Note: the PDK is modified. The flow below ran on ASAP7 with modified .lib files, in which the cells' delays, pin capacitances and power were randomly rescaled. The results are therefore not those of the original ASAP7. The other PDK files (.lef, .gds, wire RC) are unchanged.

$ cat config.mk
export PLATFORM = asap7
export DESIGN_NAME = spi_rx_oversampled
export DESIGN_NICKNAME = d
export VERILOG_FILES = /design/src/rtl/spi_pkg.sv /design/src/rtl/sync_fifo.sv /design/src/rtl/spi_rx_oversampled.sv
export SDC_FILE = /design/constraint.sdc
export NUM_CORES = 1
export LEC_CHECK = 0
export BC_NLDM_LIB_FILES = /design/modified/asap7sc7p5t_AO_RVT_FF_nldm_211120.lib /design/modified/asap7sc7p5t_INVBUF_RVT_FF_nldm_220122.lib /design/modified/asap7sc7p5t_OA_RVT_FF_nldm_211120.lib /design/modified/asap7sc7p5t_SIMPLE_RVT_FF_nldm_211120.lib /design/modified/asap7sc7p5t_SEQ_RVT_FF_nldm_220123.lib
export BUFFER_PORTS_ARGS = -buffer_cell BUFx2_ASAP7_75t_R
export CAP_MARGIN = 25
export CORE_ASPECT_RATIO = 0.8
export CORE_MARGIN = 1
export CORE_UTILIZATION = 45
export CORNER = BC
export DETAILED_ROUTE_END_ITERATION = 12
export PLACE_DENSITY_LB_ADDON = 0.25
export SYNTH_ARGS = -nofsm -noshare
export SYNTH_HDL_FRONTEND = slang
export SYNTH_SLANG_ARGS = --single-unit
$ cat constraint.sdc
# times in ps, capacitances in fF
create_clock -name clk -period 260 [get_ports clk]
set_input_delay 13 -clock clk [delete_from_list [all_inputs] [get_ports clk]]
set_output_delay 13 -clock clk [all_outputs]
set_load 0.5 [all_outputs]
$ cat src/rtl/spi_pkg.sv
// rtl/spi_pkg.sv - shared SPI FSM state encoding and mode constants
package spi_pkg;

  // Receiver/transmitter framing states
  typedef enum logic [0:0] {
    ST_IDLE  = 1'b0,
    ST_SHIFT = 1'b1
  } spi_state_t;

  // SPI mode encoded as {CPOL, CPHA}
  typedef logic [1:0] spi_mode_t;

  localparam spi_mode_t MODE0 = 2'b00;
  localparam spi_mode_t MODE1 = 2'b01;
  localparam spi_mode_t MODE2 = 2'b10;
  localparam spi_mode_t MODE3 = 2'b11;

  // Idle SCK level of a mode
  function automatic logic mode_cpol(input spi_mode_t mode);
    return mode[1];
  endfunction

  // Non-zero when the mode samples on the trailing edge
  function automatic logic mode_cpha(input spi_mode_t mode);
    return mode[0];
  endfunction

endpackage

$ cat src/rtl/sync_fifo.sv
// rtl/sync_fifo.sv - single-clock FIFO with push-while-full-and-pop support
module sync_fifo #(
  parameter int WIDTH = 8,
  parameter int DEPTH = 4
) (
  input  logic             clk,
  input  logic             rst,
  input  logic             push,
  input  logic [WIDTH-1:0] push_data,
  input  logic             pop,
  output logic [WIDTH-1:0] pop_data,
  output logic             full,
  output logic             empty
);

  localparam int AW = (DEPTH > 1) ? $clog2(DEPTH) : 1;
  localparam logic [AW:0]   FULL_CNT = (AW+1)'(DEPTH);
  localparam logic [AW:0]   CNT_ONE  = (AW+1)'(1);
  localparam logic [AW-1:0] PTR_ONE  = AW'(1);

  logic [WIDTH-1:0] mem [DEPTH];
  logic [AW-1:0]    wr_ptr;
  logic [AW-1:0]    rd_ptr;
  logic [AW:0]      count;
  logic             do_pop;
  logic             do_push;

  assign full     = (count == FULL_CNT);
  assign empty    = (count == '0);
  assign do_pop   = pop && !empty;
  // A pop in the same cycle frees the slot the push needs
  assign do_push  = push && (!full || do_pop);
  assign pop_data = mem[rd_ptr];

  // Storage, pointers and occupancy; storage is cleared so the head reads 0 after reset
  always_ff @(posedge clk) begin
    if (rst) begin
      for (int i = 0; i < DEPTH; i++) begin
        mem[i] <= '0;
      end
      wr_ptr <= '0;
      rd_ptr <= '0;
      count  <= '0;
    end else begin
      if (do_push) begin
        mem[wr_ptr] <= push_data;
        wr_ptr      <= wr_ptr + PTR_ONE;
      end
      if (do_pop) begin
        rd_ptr <= rd_ptr + PTR_ONE;
      end
      case ({do_push, do_pop})
        2'b10:   count <= count + CNT_ONE;
        2'b01:   count <= count - CNT_ONE;
        default: count <= count;
      endcase
    end
  end

endmodule

$ cat src/rtl/spi_rx_oversampled.sv
// rtl/spi_rx_oversampled.sv - oversampled SPI slave receiver with output FIFO
module spi_rx_oversampled
  import spi_pkg::*;
#(
  parameter int WIDTH     = 8,
  parameter int DEPTH     = 4,
  parameter int CPOL      = 0,
  parameter int CPHA      = 0,
  parameter int LSB_FIRST = 0
) (
  input  logic             clk,
  input  logic             rst,
  input  logic             spi_sck,
  input  logic             spi_csn,
  input  logic             spi_sdi,
  output logic [WIDTH-1:0] data,
  output logic             data_valid,
  input  logic             data_ready,
  output logic             overflow,
  output logic             frame_err
);

  localparam int               CNT_W    = $clog2(WIDTH + 1);
  localparam logic             SCK_IDLE = (CPOL != 0);
  localparam logic [CNT_W-1:0] LAST_CNT = CNT_W'(WIDTH - 1);
  localparam logic [CNT_W-1:0] CNT_ONE  = CNT_W'(1);

  logic sck_meta, sck_s, sck_prev;
  logic csn_meta, csn_s, csn_prev;
  logic sdi_meta, sdi_s;
  logic [2:0] warm;

  logic lead_edge, trail_edge, sample_edge, csn_fall;

  spi_state_t       state;
  logic [CNT_W-1:0] bit_cnt;
  logic [WIDTH-1:0] shreg;
  logic [WIDTH-1:0] shift_next;
  logic             push_pending;

  logic fifo_full, fifo_empty, pop;

  // Two-flop synchronizers, one-cycle delayed copies, and a post-reset warm-up tracker
  always_ff @(posedge clk) begin
    if (rst) begin
      sck_meta <= SCK_IDLE;
      sck_s    <= SCK_IDLE;
      sck_prev <= SCK_IDLE;
      csn_meta <= 1'b1;
      csn_s    <= 1'b1;
      csn_prev <= 1'b1;
      sdi_meta <= 1'b0;
      sdi_s    <= 1'b0;
      warm     <= '0;
    end else begin
      sck_meta <= spi_sck;
      sck_s    <= sck_meta;
      sck_prev <= sck_s;
      csn_meta <= spi_csn;
      csn_s    <= csn_meta;
      csn_prev <= csn_s;
      sdi_meta <= spi_sdi;
      sdi_s    <= sdi_meta;
      warm     <= {warm[1:0], 1'b1};
    end
  end

  assign lead_edge   = (sck_prev == SCK_IDLE) && (sck_s != SCK_IDLE);
  assign trail_edge  = (sck_prev != SCK_IDLE) && (sck_s == SCK_IDLE);
  assign sample_edge = (CPHA == 0) ? lead_edge : trail_edge;
  // The synchronizer reset value of 1 would look like a falling CSN if the pin is
  // already low, so a falling edge only counts once csn_prev holds a real pin sample
  assign csn_fall    = warm[2] && csn_prev && !csn_s;

  // Next shift-register value for the bit order in use
  always_comb begin
    shift_next = shreg;
    if (LSB_FIRST != 0) begin
      shift_next = {sdi_s, shreg[WIDTH-1:1]};
    end else begin
      shift_next = {shreg[WIDTH-2:0], sdi_s};
    end
  end

  // Framing FSM: shift on sampling edges, flag complete words, report partial frames
  always_ff @(posedge clk) begin
    if (rst) begin
      state        <= ST_IDLE;
      bit_cnt      <= '0;
      shreg        <= '0;
      push_pending <= 1'b0;
      frame_err    <= 1'b0;
    end else begin
      push_pending <= 1'b0;
      frame_err    <= 1'b0;
      case (state)
        ST_IDLE: begin
          bit_cnt <= '0;
          if (csn_fall) begin
            state <= ST_SHIFT;
          end
        end
        ST_SHIFT: begin
          if (csn_s) begin
            state   <= ST_IDLE;
            bit_cnt <= '0;
            if (bit_cnt != '0) begin
              frame_err <= 1'b1;
            end
          end else if (sample_edge) begin
            shreg <= shift_next;
            if (bit_cnt == LAST_CNT) begin
              bit_cnt      <= '0;
              push_pending <= 1'b1;
            end else begin
              bit_cnt <= bit_cnt + CNT_ONE;
            end
          end
        end
        default: begin
          state   <= ST_IDLE;
          bit_cnt <= '0;
        end
      endcase
    end
  end

  assign pop        = data_valid && data_ready;
  assign data_valid = !fifo_empty;

  // Flag a completed word that found the FIFO full with no pop to make room
  always_ff @(posedge clk) begin
    if (rst) begin
      overflow <= 1'b0;
    end else begin
      overflow <= push_pending && fifo_full && !pop;
    end
  end

  sync_fifo #(
    .WIDTH (WIDTH),
    .DEPTH (DEPTH)
  ) u_fifo (
    .clk       (clk),
    .rst       (rst),
    .push      (push_pending),
    .push_data (shreg),
    .pop       (pop),
    .pop_data  (data),
    .full      (fifo_full),
    .empty     (fifo_empty)
  );

endmodule

$ cat asap7_excerpts/config.mk
# From asap7/config.mk (excerpt)
# A value set with ?= is a default, which the design's own settings replace.
export DONT_USE_CELLS          = *x1p*_ASAP7* *xp*_ASAP7*
export DONT_USE_CELLS          += SDF* ICG*
export PLACE_DENSITY ?= 0.60
export MIN_ROUTING_LAYER       ?= M2
export MIN_CLK_ROUTING_LAYER   ?= M4
export MAX_ROUTING_LAYER       ?= M7
$ cat asap7_excerpts/tech.lef
# From asap7/lef/asap7_tech_1x_201209.lef (excerpt)
LAYER M2
  TYPE ROUTING ;
  DIRECTION HORIZONTAL ;
  WIDTH 0.018 ;
  PITCH 0.045 0.036 ;
END M2
LAYER M3
  TYPE ROUTING ;
  DIRECTION VERTICAL ;
  PITCH 0.036 ;
  WIDTH 0.018 ;
END M3
LAYER M4
  TYPE ROUTING ;
  DIRECTION HORIZONTAL ;
  PITCH 0.048 ;
  WIDTH 0.024 ;
END M4
LAYER M5
  TYPE ROUTING ;
  DIRECTION VERTICAL ;
  PITCH 0.048 ;
  WIDTH 0.024 ;
END M5
LAYER M6
  TYPE ROUTING ;
  DIRECTION HORIZONTAL ;
  PITCH 0.064 ;
  WIDTH 0.032 ;
END M6
LAYER M7
  TYPE ROUTING ;
  DIRECTION VERTICAL ;
  PITCH 0.064 ;
  WIDTH 0.032 ;
  TYPE ROUTING ;
  DIRECTION VERTICAL ;
END M7
# From asap7/lef/asap7sc7p5t_28_R_1x_220121a.lef (excerpt)
SITE asap7sc7p5t
  CLASS CORE ;
  SIZE 0.054 BY 0.270 ;
END asap7sc7p5t
$ cat asap7_excerpts/setRC.tcl
# From asap7/setRC.tcl (excerpt)
# Resistance in kohm and capacitance in fF, per um of wire. Final timing uses extracted values instead.
set_layer_rc -layer M2 -resistance 4.62311E-02 -capacitance 1.84542E-01
set_layer_rc -layer M3 -resistance 3.63251E-02 -capacitance 1.53955E-01
set_layer_rc -layer M4 -resistance 2.03083E-02 -capacitance 1.89434E-01
set_layer_rc -layer M5 -resistance 1.93005E-02 -capacitance 1.71593E-01
set_layer_rc -layer M6 -resistance 1.18619E-02 -capacitance 1.76146E-01
set_layer_rc -layer M7 -resistance 1.25311E-02 -capacitance 1.47030E-01
set_wire_rc -signal -resistance 3.23151E-02 -capacitance 1.73323E-01
set_wire_rc -clock -resistance 5.13971E-02 -capacitance 1.44549E-01
$ cat asap7_excerpts/modified/cells.lib
/* modified .lib (not the original values) */
/* Excerpt of the modified library that the flow read. Cells: for some kinds of gate, the type with
   the most instances after synthesis. Some cells of the worst setup path after synthesis are
   included. Some of that path's arcs have their delay table, with only the index points near the
   path's slews and loads. Of an arc's conditions, only those that set its delay on the path are
   kept. Further tables are examples, with their first few index points only. All files have the
   units and conditions of the first. Everything else is left out. */
/* /design/modified/asap7sc7p5t_AO_RVT_FF_nldm_211120.lib (modified) */
library (asap7sc7p5t_AO_RVT_FF_nldm_211120) {
  delay_model : table_lookup;
  capacitive_load_unit (1,ff);
  leakage_power_unit : "1pW";
  time_unit : "1ps";
  voltage_unit : "1V";
  nom_voltage : 0.77;
  lu_table_template (delay_template_7x7_x1) {
    variable_1 : input_net_transition;
    variable_2 : total_output_net_capacitance;
  }
  power_lut_template (power_template_7x7_x1) {
    variable_1 : input_transition_time;
    variable_2 : total_output_net_capacitance;
  }
  cell (AO21x1_ASAP7_75t_R) {
    area : 0.08748;
    leakage_power () {
      value : 166.491;
    }
    pin (Y) {
      direction : output;
      function : "(A1 * A2) + (B)";
      max_capacitance : 46.08;
      internal_power () {
        related_pin : "B";
        when : "(!A1 * !A2)";
        rise_power (power_template_7x7_x1) {
          index_1 ("5, 10, 20");
          index_2 ("0.72, 1.44");
          values ( \
            "0.132037, 0.138248", \
            "0.125697, 0.130808", \
            "0.121985, 0.126618" \
          );
        }
      }
    }
    pin (A1) {
      direction : input;
      capacitance : 0.471206;
    }
    pin (A2) {
      direction : input;
      capacitance : 0.481971;
    }
    pin (B) {
      direction : input;
      capacitance : 0.482192;
    }
  }
  cell (AO21x2_ASAP7_75t_R) {
    area : 0.10206;
    pin (Y) {
      direction : output;
      function : "(A1 * A2) + (B)";
      max_capacitance : 92.16;
      timing () {
        related_pin : "A1";
        timing_sense : positive_unate;
        timing_type : combinational;
        cell_rise (delay_template_7x7_x1) {
          index_1 ("10, 20, 40");
          index_2 ("1.44, 2.88, 5.76");
          values ( \
            "12.0895, 14.0128, 17.3227", \
            "13.4151, 15.3347, 18.6457", \
            "15.3585, 17.3117, 20.6902" \
          );
        }
      }
    }
    pin (A1) {
      direction : input;
      capacitance : 0.470923;
    }
    pin (A2) {
      direction : input;
      capacitance : 0.483024;
    }
    pin (B) {
      direction : input;
      capacitance : 0.483216;
    }
  }
}
/* /design/modified/asap7sc7p5t_INVBUF_RVT_FF_nldm_220122.lib (modified) */
library (asap7sc7p5t_INVBUF_RVT_FF_nldm_211120) {
  lu_table_template (delay_template_7x7_x1) {
    variable_1 : input_net_transition;
    variable_2 : total_output_net_capacitance;
  }
  cell (BUFx2_ASAP7_75t_R) {
    area : 0.0729;
    leakage_power () {
      value : 251.368;
    }
    pin (Y) {
      direction : output;
      function : "A";
      max_capacitance : 92.16;
    }
    pin (A) {
      direction : input;
      capacitance : 0.432782;
    }
  }
  cell (BUFx3_ASAP7_75t_R) {
    area : 0.08748;
    pin (Y) {
      direction : output;
      function : "A";
      max_capacitance : 92.16;
      timing () {
        related_pin : "A";
        timing_sense : positive_unate;
        timing_type : combinational;
        cell_rise (delay_template_7x7_x1) {
          index_1 ("5, 10");
          index_2 ("5.76, 11.52");
          values ( \
            "13.7432, 18.2607", \
            "15.0147, 19.5258" \
          );
        }
      }
    }
    pin (A) {
      direction : input;
      capacitance : 0.520135;
    }
  }
  cell (INVx1_ASAP7_75t_R) {
    area : 0.04374;
    leakage_power () {
      value : 57.7307;
    }
    pin (Y) {
      direction : output;
      function : "!A";
      max_capacitance : 46.08;
      timing () {
        related_pin : "A";
        timing_sense : negative_unate;
        timing_type : combinational;
        cell_rise (delay_template_7x7_x1) {
          index_1 ("5, 10");
          index_2 ("0.72, 1.44, 2.88");
          values ( \
            "4.42733, 6.11076, 9.4072", \
            "5.68724, 7.54427, 10.8259" \
          );
        }
      }
    }
    pin (A) {
      direction : input;
      capacitance : 0.656367;
    }
  }
}
/* /design/modified/asap7sc7p5t_OA_RVT_FF_nldm_211120.lib (modified) */
library (asap7sc7p5t_OA_RVT_FF_nldm_211120) {
  lu_table_template (delay_template_7x7_x1) {
    variable_1 : input_net_transition;
    variable_2 : total_output_net_capacitance;
  }
  power_lut_template (power_template_7x7_x1) {
    variable_1 : input_transition_time;
    variable_2 : total_output_net_capacitance;
  }
  cell (OA211x2_ASAP7_75t_R) {
    area : 0.11664;
    leakage_power () {
      value : 160.41;
    }
    pin (Y) {
      direction : output;
      function : "(A1 * B * C) + (A2 * B * C)";
      max_capacitance : 92.16;
      timing () {
        related_pin : "B";
        timing_sense : positive_unate;
        timing_type : combinational;
        when : "(A1 * A2 * C)";
        cell_fall (delay_template_7x7_x1) {
          index_1 ("5, 10");
          index_2 ("1.44, 2.88");
          values ( \
            "17.8996, 19.9149", \
            "19.0081, 21.0211" \
          );
        }
      }
      internal_power () {
        related_pin : "C";
        when : "(!A1 * A2 * B)";
        rise_power (power_template_7x7_x1) {
          index_1 ("5, 10");
          index_2 ("1.44, 2.88");
          values ( \
            "0.249127, 0.25564", \
            "0.246817, 0.253109" \
          );
        }
      }
    }
    pin (A1) {
      direction : input;
      capacitance : 0.438344;
    }
    pin (A2) {
      direction : input;
      capacitance : 0.462039;
    }
    pin (B) {
      direction : input;
      capacitance : 0.353984;
    }
    pin (C) {
      direction : input;
      capacitance : 0.362281;
    }
  }
}
/* /design/modified/asap7sc7p5t_SIMPLE_RVT_FF_nldm_211120.lib (modified) */
library (asap7sc7p5t_SIMPLE_RVT_FF_nldm_250407) {
  lu_table_template (delay_template_7x7) {
    variable_1 : input_net_transition;
    variable_2 : total_output_net_capacitance;
  }
  cell (AND3x1_ASAP7_75t_R) {
    area : 0.08748;
    cell_leakage_power : 106.396;
    leakage_power () {
      value : 106.396;
    }
    pin (Y) {
      direction : output;
      function : "(A * B * C)";
      max_capacitance : 46.08;
      timing () {
        related_pin : "A";
        timing_sense : positive_unate;
        timing_type : combinational;
        cell_rise (delay_template_7x7) {
          index_1 ("5, 10");
          index_2 ("0.72, 1.44, 2.88");
          values ( \
            "9.62064, 11.1842, 13.8542", \
            "10.3876, 11.9425, 14.6083" \
          );
        }
      }
    }
    pin (A) {
      direction : input;
      capacitance : 0.607589;
    }
    pin (B) {
      direction : input;
      capacitance : 0.569576;
    }
    pin (C) {
      direction : input;
      capacitance : 0.600238;
    }
  }
  cell (NAND2x1_ASAP7_75t_R) {
    area : 0.08748;
    cell_leakage_power : 108.074;
    leakage_power () {
      value : 108.074;
    }
    pin (Y) {
      direction : output;
      function : "(!A) + (!B)";
      max_capacitance : 46.08;
    }
    pin (A) {
      direction : input;
      capacitance : 0.744496;
    }
    pin (B) {
      direction : input;
      capacitance : 0.745579;
    }
  }
  cell (NAND2x2_ASAP7_75t_R) {
    area : 0.1458;
    pin (Y) {
      direction : output;
      function : "(!A) + (!B)";
      max_capacitance : 92.16;
      timing () {
        related_pin : "B";
        timing_sense : negative_unate;
        timing_type : combinational;
        cell_rise (delay_template_7x7) {
          index_1 ("5, 10");
          index_2 ("2.88, 5.76");
          values ( \
            "5.74089, 8.45451", \
            "6.82849, 9.55502" \
          );
        }
      }
    }
    pin (A) {
      direction : input;
      capacitance : 1.44837;
    }
    pin (B) {
      direction : input;
      capacitance : 1.53301;
    }
  }
  cell (NOR2x1_ASAP7_75t_R) {
    area : 0.08748;
    cell_leakage_power : 131.655;
    leakage_power () {
      value : 131.655;
    }
    pin (Y) {
      direction : output;
      function : "(!A * !B)";
      max_capacitance : 46.08;
      timing () {
        related_pin : "A";
        timing_sense : negative_unate;
        timing_type : combinational;
        cell_fall (delay_template_7x7) {
          index_1 ("10, 20");
          index_2 ("1.44, 2.88, 5.76");
          values ( \
            "5.03553, 6.73289, 10.0561", \
            "6.39587, 8.27311, 11.6167" \
          );
        }
      }
    }
    pin (A) {
      direction : input;
      capacitance : 1.07855;
    }
    pin (B) {
      direction : input;
      capacitance : 1.09315;
    }
  }
  cell (OR3x1_ASAP7_75t_R) {
    area : 0.08748;
    cell_leakage_power : 199.49;
    leakage_power () {
      value : 199.49;
    }
    pin (Y) {
      direction : output;
      function : "(A) + (B) + (C)";
      max_capacitance : 46.08;
      timing () {
        related_pin : "A";
        timing_sense : positive_unate;
        timing_type : combinational;
        cell_rise (delay_template_7x7) {
          index_1 ("5, 10, 20");
          index_2 ("0.72, 1.44");
          values ( \
            "5.89146, 7.119", \
            "6.7214, 7.95049", \
            "7.85502, 9.10181" \
          );
        }
      }
    }
    pin (A) {
      direction : input;
      capacitance : 0.568715;
    }
    pin (B) {
      direction : input;
      capacitance : 0.533473;
    }
    pin (C) {
      direction : input;
      capacitance : 0.562253;
    }
  }
  cell (XOR2x2_ASAP7_75t_R) {
    area : 0.16038;
    cell_leakage_power : 208.19;
    leakage_power () {
      value : 208.19;
    }
    pin (Y) {
      direction : output;
      function : "(A * !B) + (!A * B)";
      max_capacitance : 92.16;
      timing () {
        related_pin : "A";
        timing_sense : non_unate;
        timing_type : combinational;
        cell_rise (delay_template_7x7) {
          index_1 ("5, 10");
          index_2 ("1.44, 2.88");
          values ( \
            "16.1949, 18.0074", \
            "17.2236, 19.039" \
          );
        }
      }
    }
    pin (A) {
      direction : input;
      capacitance : 0.896243;
    }
    pin (B) {
      direction : input;
      capacitance : 0.973566;
    }
  }
}
/* /design/modified/asap7sc7p5t_SEQ_RVT_FF_nldm_220123.lib (modified) */
library (asap7sc7p5t_SEQ_RVT_FF_nldm_220123) {
  lu_table_template (delay_template_7x7) {
    variable_1 : input_net_transition;
    variable_2 : total_output_net_capacitance;
  }
  power_lut_template (passive_power_template_7x1) {
    variable_1 : input_transition_time;
  }
  cell (DFFHQNx1_ASAP7_75t_R) {
    area : 0.2916;
    leakage_power () {
      value : 286.326;
    }
    pin (QN) {
      direction : output;
      function : "IQN";
      max_capacitance : 46.08;
      timing () {
        related_pin : "CLK";
        timing_sense : non_unate;
        timing_type : rising_edge;
        cell_rise (delay_template_7x7) {
          index_1 ("5, 10");
          index_2 ("0.72, 1.44, 2.88");
          values ( \
            "19.2403, 21.1391, 24.2438", \
            "20.1368, 22.013, 25.1212" \
          );
        }
      }
    }
    pin (CLK) {
      direction : input;
      capacitance : 0.51157;
      internal_power () {
        when : "(!D * !QN)";
        fall_power (passive_power_template_7x1) {
          index_1 ("5, 10");
          values ( \
            "0.656944, 0.651641" \
          );
        }
      }
    }
    pin (D) {
      direction : input;
      capacitance : 0.608923;
    }
    ff (IQN,IQNN) {
      clocked_on : "CLK";
      next_state : "!D";
    }
  }
}
# results with the modified .lib
---- Word level (Yosys, flattened, before mapping) ----
Memory sizes are Yosys's and may differ from the RTL's. A register that Yosys moved wholly into a read port is not among the register bits.
Index checks and enable logic that the tools add are counted.
word-level totals
  memories ................................ 1
  bits of input ports ..................... 6
  bits in writable memories ............... 32
  register bits after elaboration ......... 34
operators by class
  multiplexer cells ....................... 21
  add/sub/neg operators ................... 5
  bitwise operators ....................... 4
  eq/ne operators ......................... 5
  reductions and logical operators ........ 20
memory list
  memory      depth  width  rd ports  clocked after Yosys merged registers in  wr ports  line             source
  u_fifo.mem  4      8      1         1                                        4         sync_fifo.sv:21  logic [WIDTH-1:0] mem [DEPTH];
operator list
  cell                   number
  $mux W4                3
  $mux W1                11
  $logic_and A1 B1 Y1    8
  $mux W8                1
  $pmux W4 S2            1
  $reduce_or A8 Y1       1
  $mux W2                3
  $pmux W3 S2            1
  $add A2 B1 Y2 const B  2
  $add A4 B1 Y4 const B  1
  $eq A4 B3 Y1 const B   1
  $logic_not A1 Y1       4
  $not A1 Y1             4
  $reduce_bool A4 Y1     1
  $reduce_or A4 Y1       1
  $add A3 B1 Y3 const B  1
  $eq A3 B3 Y1 const B   1
  $logic_not A3 Y1       1
  $ne A3 B3 Y1 const B   1
  $reduce_and A3 Y1      1
  $reduce_or A3 Y1       1
  $sub A3 B1 Y3 const B  1
  $eq A2 B1 Y1 const B   1
  $eq A2 B2 Y1 const B   1
  3 further kinds        3

---- Depth between registers and ports, before layout ----
  word-level depth ........................ 11
  mapped depth ............................ 7
  mapped depth without buffers ............ 4

---- By module ----
A second synthesis with hierarchy kept.
unflattened totals
  cells, all modules ...................... 367
  area total of the unflattened synthesis .. 47.575 µm²
by module, submodules not included
  module              cells each  times used  area an instance (µm²)
  sync_fifo           264         1           32.470
  spi_rx_oversampled  103         1           15.105

---- Worst setup path after synthesis ----
OpenSTA, ideal clock, no wires.
  path type ............................... register to register
  start point ............................. register push_pending
  end point ............................... memory u_fifo.mem[1][0]
  required time ........................... 251.5 ps
  arrival time ............................ 91.2 ps
  path slack .............................. 160.3 ps
  cell stages (with the launch flop) ...... 7
  library setup time ...................... 8.5 ps
  path through ............................ DFFHQNx1 BUFx3 NOR2x1 OA211x2 BUFx6f NAND2x2 AO21x2
RTL lines
  item                    line                       source
  start, declared         spi_rx_oversampled.sv:39   logic push_pending;
  start signal, assigned  spi_rx_oversampled.sv:91   push_pending <= 1'b0;
  start signal, assigned  spi_rx_oversampled.sv:94   push_pending <= 1'b0;
  start signal, assigned  spi_rx_oversampled.sv:114  push_pending <= 1'b1;
  end, declared           sync_fifo.sv:21

---- Cells and area after synthesis, for the excerpt's cell types ----
cells by type
  library cell      number  area of all instances (µm²)
  DFFHQNx1          68      19.829
  INVx1             38      1.662
  AO21x1            27      2.362
  NAND2x1           24      2.100
  NOR2x1            24      2.100
  OA211x2           21      2.449
  BUFx2             20      1.458
  AND3x1            17      1.487
  OR3x1             15      1.312
  BUFx3             8       0.700
  AO21x2            7       0.714
  XOR2x2            4       0.642
  NAND2x2           2       0.292
  other types (14)  72      8.281
  total             347     45.388

---- Cell delays on the worst setup path before layout ----
OpenSTA, ideal clock, no wires.
launch
  path type ............................... register to register
  clock arrival at the launching flip-flop .. 0.0 ps
arc by arc
  library cell  arc        edges         slew at the input (ps)  fanout  load (fF)  cell delay (ps)  output arrival (ps)
  DFFHQNx1      CLK to QN  rise to rise  0.0                     2       1.02       19.1             19.1
  BUFx3         A to Y     rise to rise  8.3                     10      6.86       15.4             34.6
  NOR2x1        A to Y     rise to fall  14.3                    4       2.40       6.8              41.4
  OA211x2       B to Y     fall to fall  8.5                     1       1.00       18.1             59.5
  BUFx6f        A to Y     fall to fall  7.1                     10      7.67       12.7             72.1
  NAND2x2       B to Y     fall to rise  8.4                     8       4.17       7.7              79.8
  AO21x2        A1 to Y    rise to rise  13.0                    1       0.61       11.4             91.2
end of the path
  arrival time ............................ 91.2 ps
  required time ........................... 251.5 ps
  path slack .............................. 160.3 ps

# results with the modified .lib
==> impl_results.md <==
- Initial Util: 47.0%
- Total grt overflow: 0
- TNS Setup: 0 ps
- Endpoints failing setup: 0
- CP max FO: 32
- Setup Skew: 2.40 ps
- Register Area: 19.8 µm²
- Clock-pin slew on the worst setup and hold paths: 13 ps
- Drt first-iter violations: 40
- 1st-pass router iterations: 3
- Antenna diodes: 0
- Sequential-to-total area share from yosys stat: 43.7%
- # DRC: 0
- Flop2flop setup slack: 158 ps
- Max Clk Rate: 6.22 GHz
- Pwr Density: 14,500 nW/µm²
- Core area: 96.6 µm²
- Static leakage: 60.2 nW
- Net Count, Synth: 353
- Clock Path Buffers: 2
- Final Hold Fails: 0
- Worst skew pair latency: 37 ps
- Antenna-violating nets left: 0
- Post-DR vias/cell: 6.55
- Largest net degree at the start of global routing: 34
- Drt total wl: 716 µm
- Post-CTS setup buffer count: 0
- Commonest cells after routing, fill and taps aside: DFFHQNx1, INVx1, AO21x1
- Worst vdd ir: 4.98 mV
- Ratio of cells with drive above 1 in the final layout: 30.4%
- Worst hold path class: in2reg
- Max_cap viols: 0
- Most common cell after layout, fill and taps aside: DFFHQNx1
- Critical Path AT: 148 ps
- CTS tree: done
- Rel. slew slack: 69.0%
- Hold Crit Depth: 4
- Vias: 2,746
- # fillers: 510
- Wire per inst: 1.71 µm
- Max-slew violations: 0
- Avg Inst Size Synth: 0.131 µm²
- Routability cong.: 0.524
- Hold Crit Start: rst
- Worst reg2reg startpoint: push_pending
- Slew @ Worst Pin: 99.3 ps
- Ys Warns: 1
- Die area: 145 µm²
- Mapped Cells: 347
- Setup WS post-layout: 99.2 ps
- Die width: 13.2 µm
- FF-to-FF path depth: 4
- Post-DP HPWL: 510 µm
- CP Data Required Time: 247 ps
- Worst Setup Start Kind: flop
- Die height: 11.0 µm
- Place WS: 125 ps
- Root buffer cell: BUFx4
- Yosys cell types: 27
- Final net count: 357
- Vias in the first global route: 2,446
- Sink Count: 68
- CP Capture Type: output pin
- Critical R2R Capture: u_fifo.mem[1][6]
- #FFs+latches synth: 68
- Final hold slack: 3.06 ps
- RSZ-0062 raised after global routing: no
- P&R area growth vs syn: 6.20%
- Crit Path Class: reg2out
- First-pass GRT wire length: 1190 µm
- Layout Cells excl Fill: 419
- H-tree depth: 3
- Status: finished, final reports clean
- Num CTS Buffers: 9
- Site Rows: 32
- Synthesized cell area: 45.4 µm²
- I/O pins: 17
- Tcrit/Tclk final: 61.8%
- Post-layout min period: 161 ps
- Area of the multi-input gates: 20.7 µm²
- Cell count after placement: 394
- Global-route usage over all layers: 6.46%
- I/O Buffers: 16
- Hold EP: frame_err
==> per-stage QoR <==
step / area, µm² / power (mW) / utilization, %
5_1_grt: 48.2 / 0.718 / 49.9
3_5_place_dp: 45.5 / 0.386 / 47.1
3_3_place_gp: 45.5 / 0.386 / 47.1
6_report: 48.2 / 0.700 / 49.9
2_1_floorplan: 45.4 / 0.386 / -
4_1_cts: 48.2 / 0.705 / 49.9
==> sequential cells by signal, summed over array words and instances (netlist names), 2 cells and up, named ones only <==
signal	flops
bit_cnt	4
u_fifo.mem	32
u_fifo.wr_ptr	2
u_fifo.rd_ptr	2
shreg	8
warm	3
u_fifo.count	3
==> worst max-delay path: stages, from the launching register on <==
cell and delay (ps):
DFFHQNx1 56, NAND2x1 7, OA211x2 18, AO21x1 11, BUFx2 10
==> worst max-delay path by stage <==
stage                  from               end  cells past startpoint
2_1_floorplan  push_pending  u_fifo.mem[1][0]                      6
3_3_place_gp            rst  u_fifo.mem[1][5]                      6
3_5_place_dp            rst  u_fifo.mem[1][6]                      6
4_1_cts                flop           data[6]                      4
5_1_grt                flop           data[6]                      4
6_report               flop           data[6]                      4
==> metal layers <==
layer	routed length, µm	global-route usage [%]
M2	347	16.6
M3	301	10.7
M4	52	2.63
M5	14	2.08
M6	0	0
M7	0	0
==> Yosys cell counts (all sizes together) <==
| library cell | number | area (µm²) |
|---|---|---|
| NAND2 | 26 | 2.39 |
| OA211 | 21 | 2.45 |
| NOR2 | 24 | 2.10 |
| OA22 | 8 | 1.17 |
| OA21 | 4 | 0.408 |
| OAI21 | 13 | 1.52 |
| AOI211 | 1 | 0.175 |
| BUF | 34 | 3.03 |
| AND2 | 7 | 0.612 |
| AND3 | 17 | 1.49 |
| INV | 40 | 1.78 |
| OR2 | 6 | 0.525 |
| AO21 | 34 | 3.08 |
| DFFHQN | 68 | 19.8 |
| AOI21 | 17 | 1.98 |
| XOR2 | 4 | 0.642 |
| OR4 | 3 | 0.335 |
| AND4 | 4 | 0.437 |
| OR3 | 16 | 1.44 |
==> cells by family (layout without fill, tap and decap cells) <==
family,count (synthesis),count (layout),share of synthesized area (%)
AO/OA/AOI/OAI,98,98,23.7
AND/OR/NAND/NOR,103,103,20.6
flip-flops,68,68,43.7
buffers and inverters,74,82,10.6
XOR/XNOR,4,4,1.41
==> cell type report <==
cell class,instances,area share (%)
Inverter,40,3.69
Timing Repair Buffer,27,4.11
Clock buffer,14,4.02
Clock inverter,1,0.121
Tap cell,64,3.87
Multi-Input combinational cell,205,43.0
Sequential cell,68,41.1
==> repair_timing <==
action                    CTS  global route
gates resized for setup     0             0
hold buffers               10             0
hold endpoints to repair   11             0
==> report_power, final <==
| group | internal [mW] | total [mW] | switching [mW] |
|---|---|---|---|
| Sequential | 0.357 | 0.359 | 0.00171 |
| Combinational | 0.00916 | 0.0194 | 0.0102 |
| Clock | 0.194 | 0.322 | 0.129 |
No activity file was read; power rests on OpenSTA's default activity.
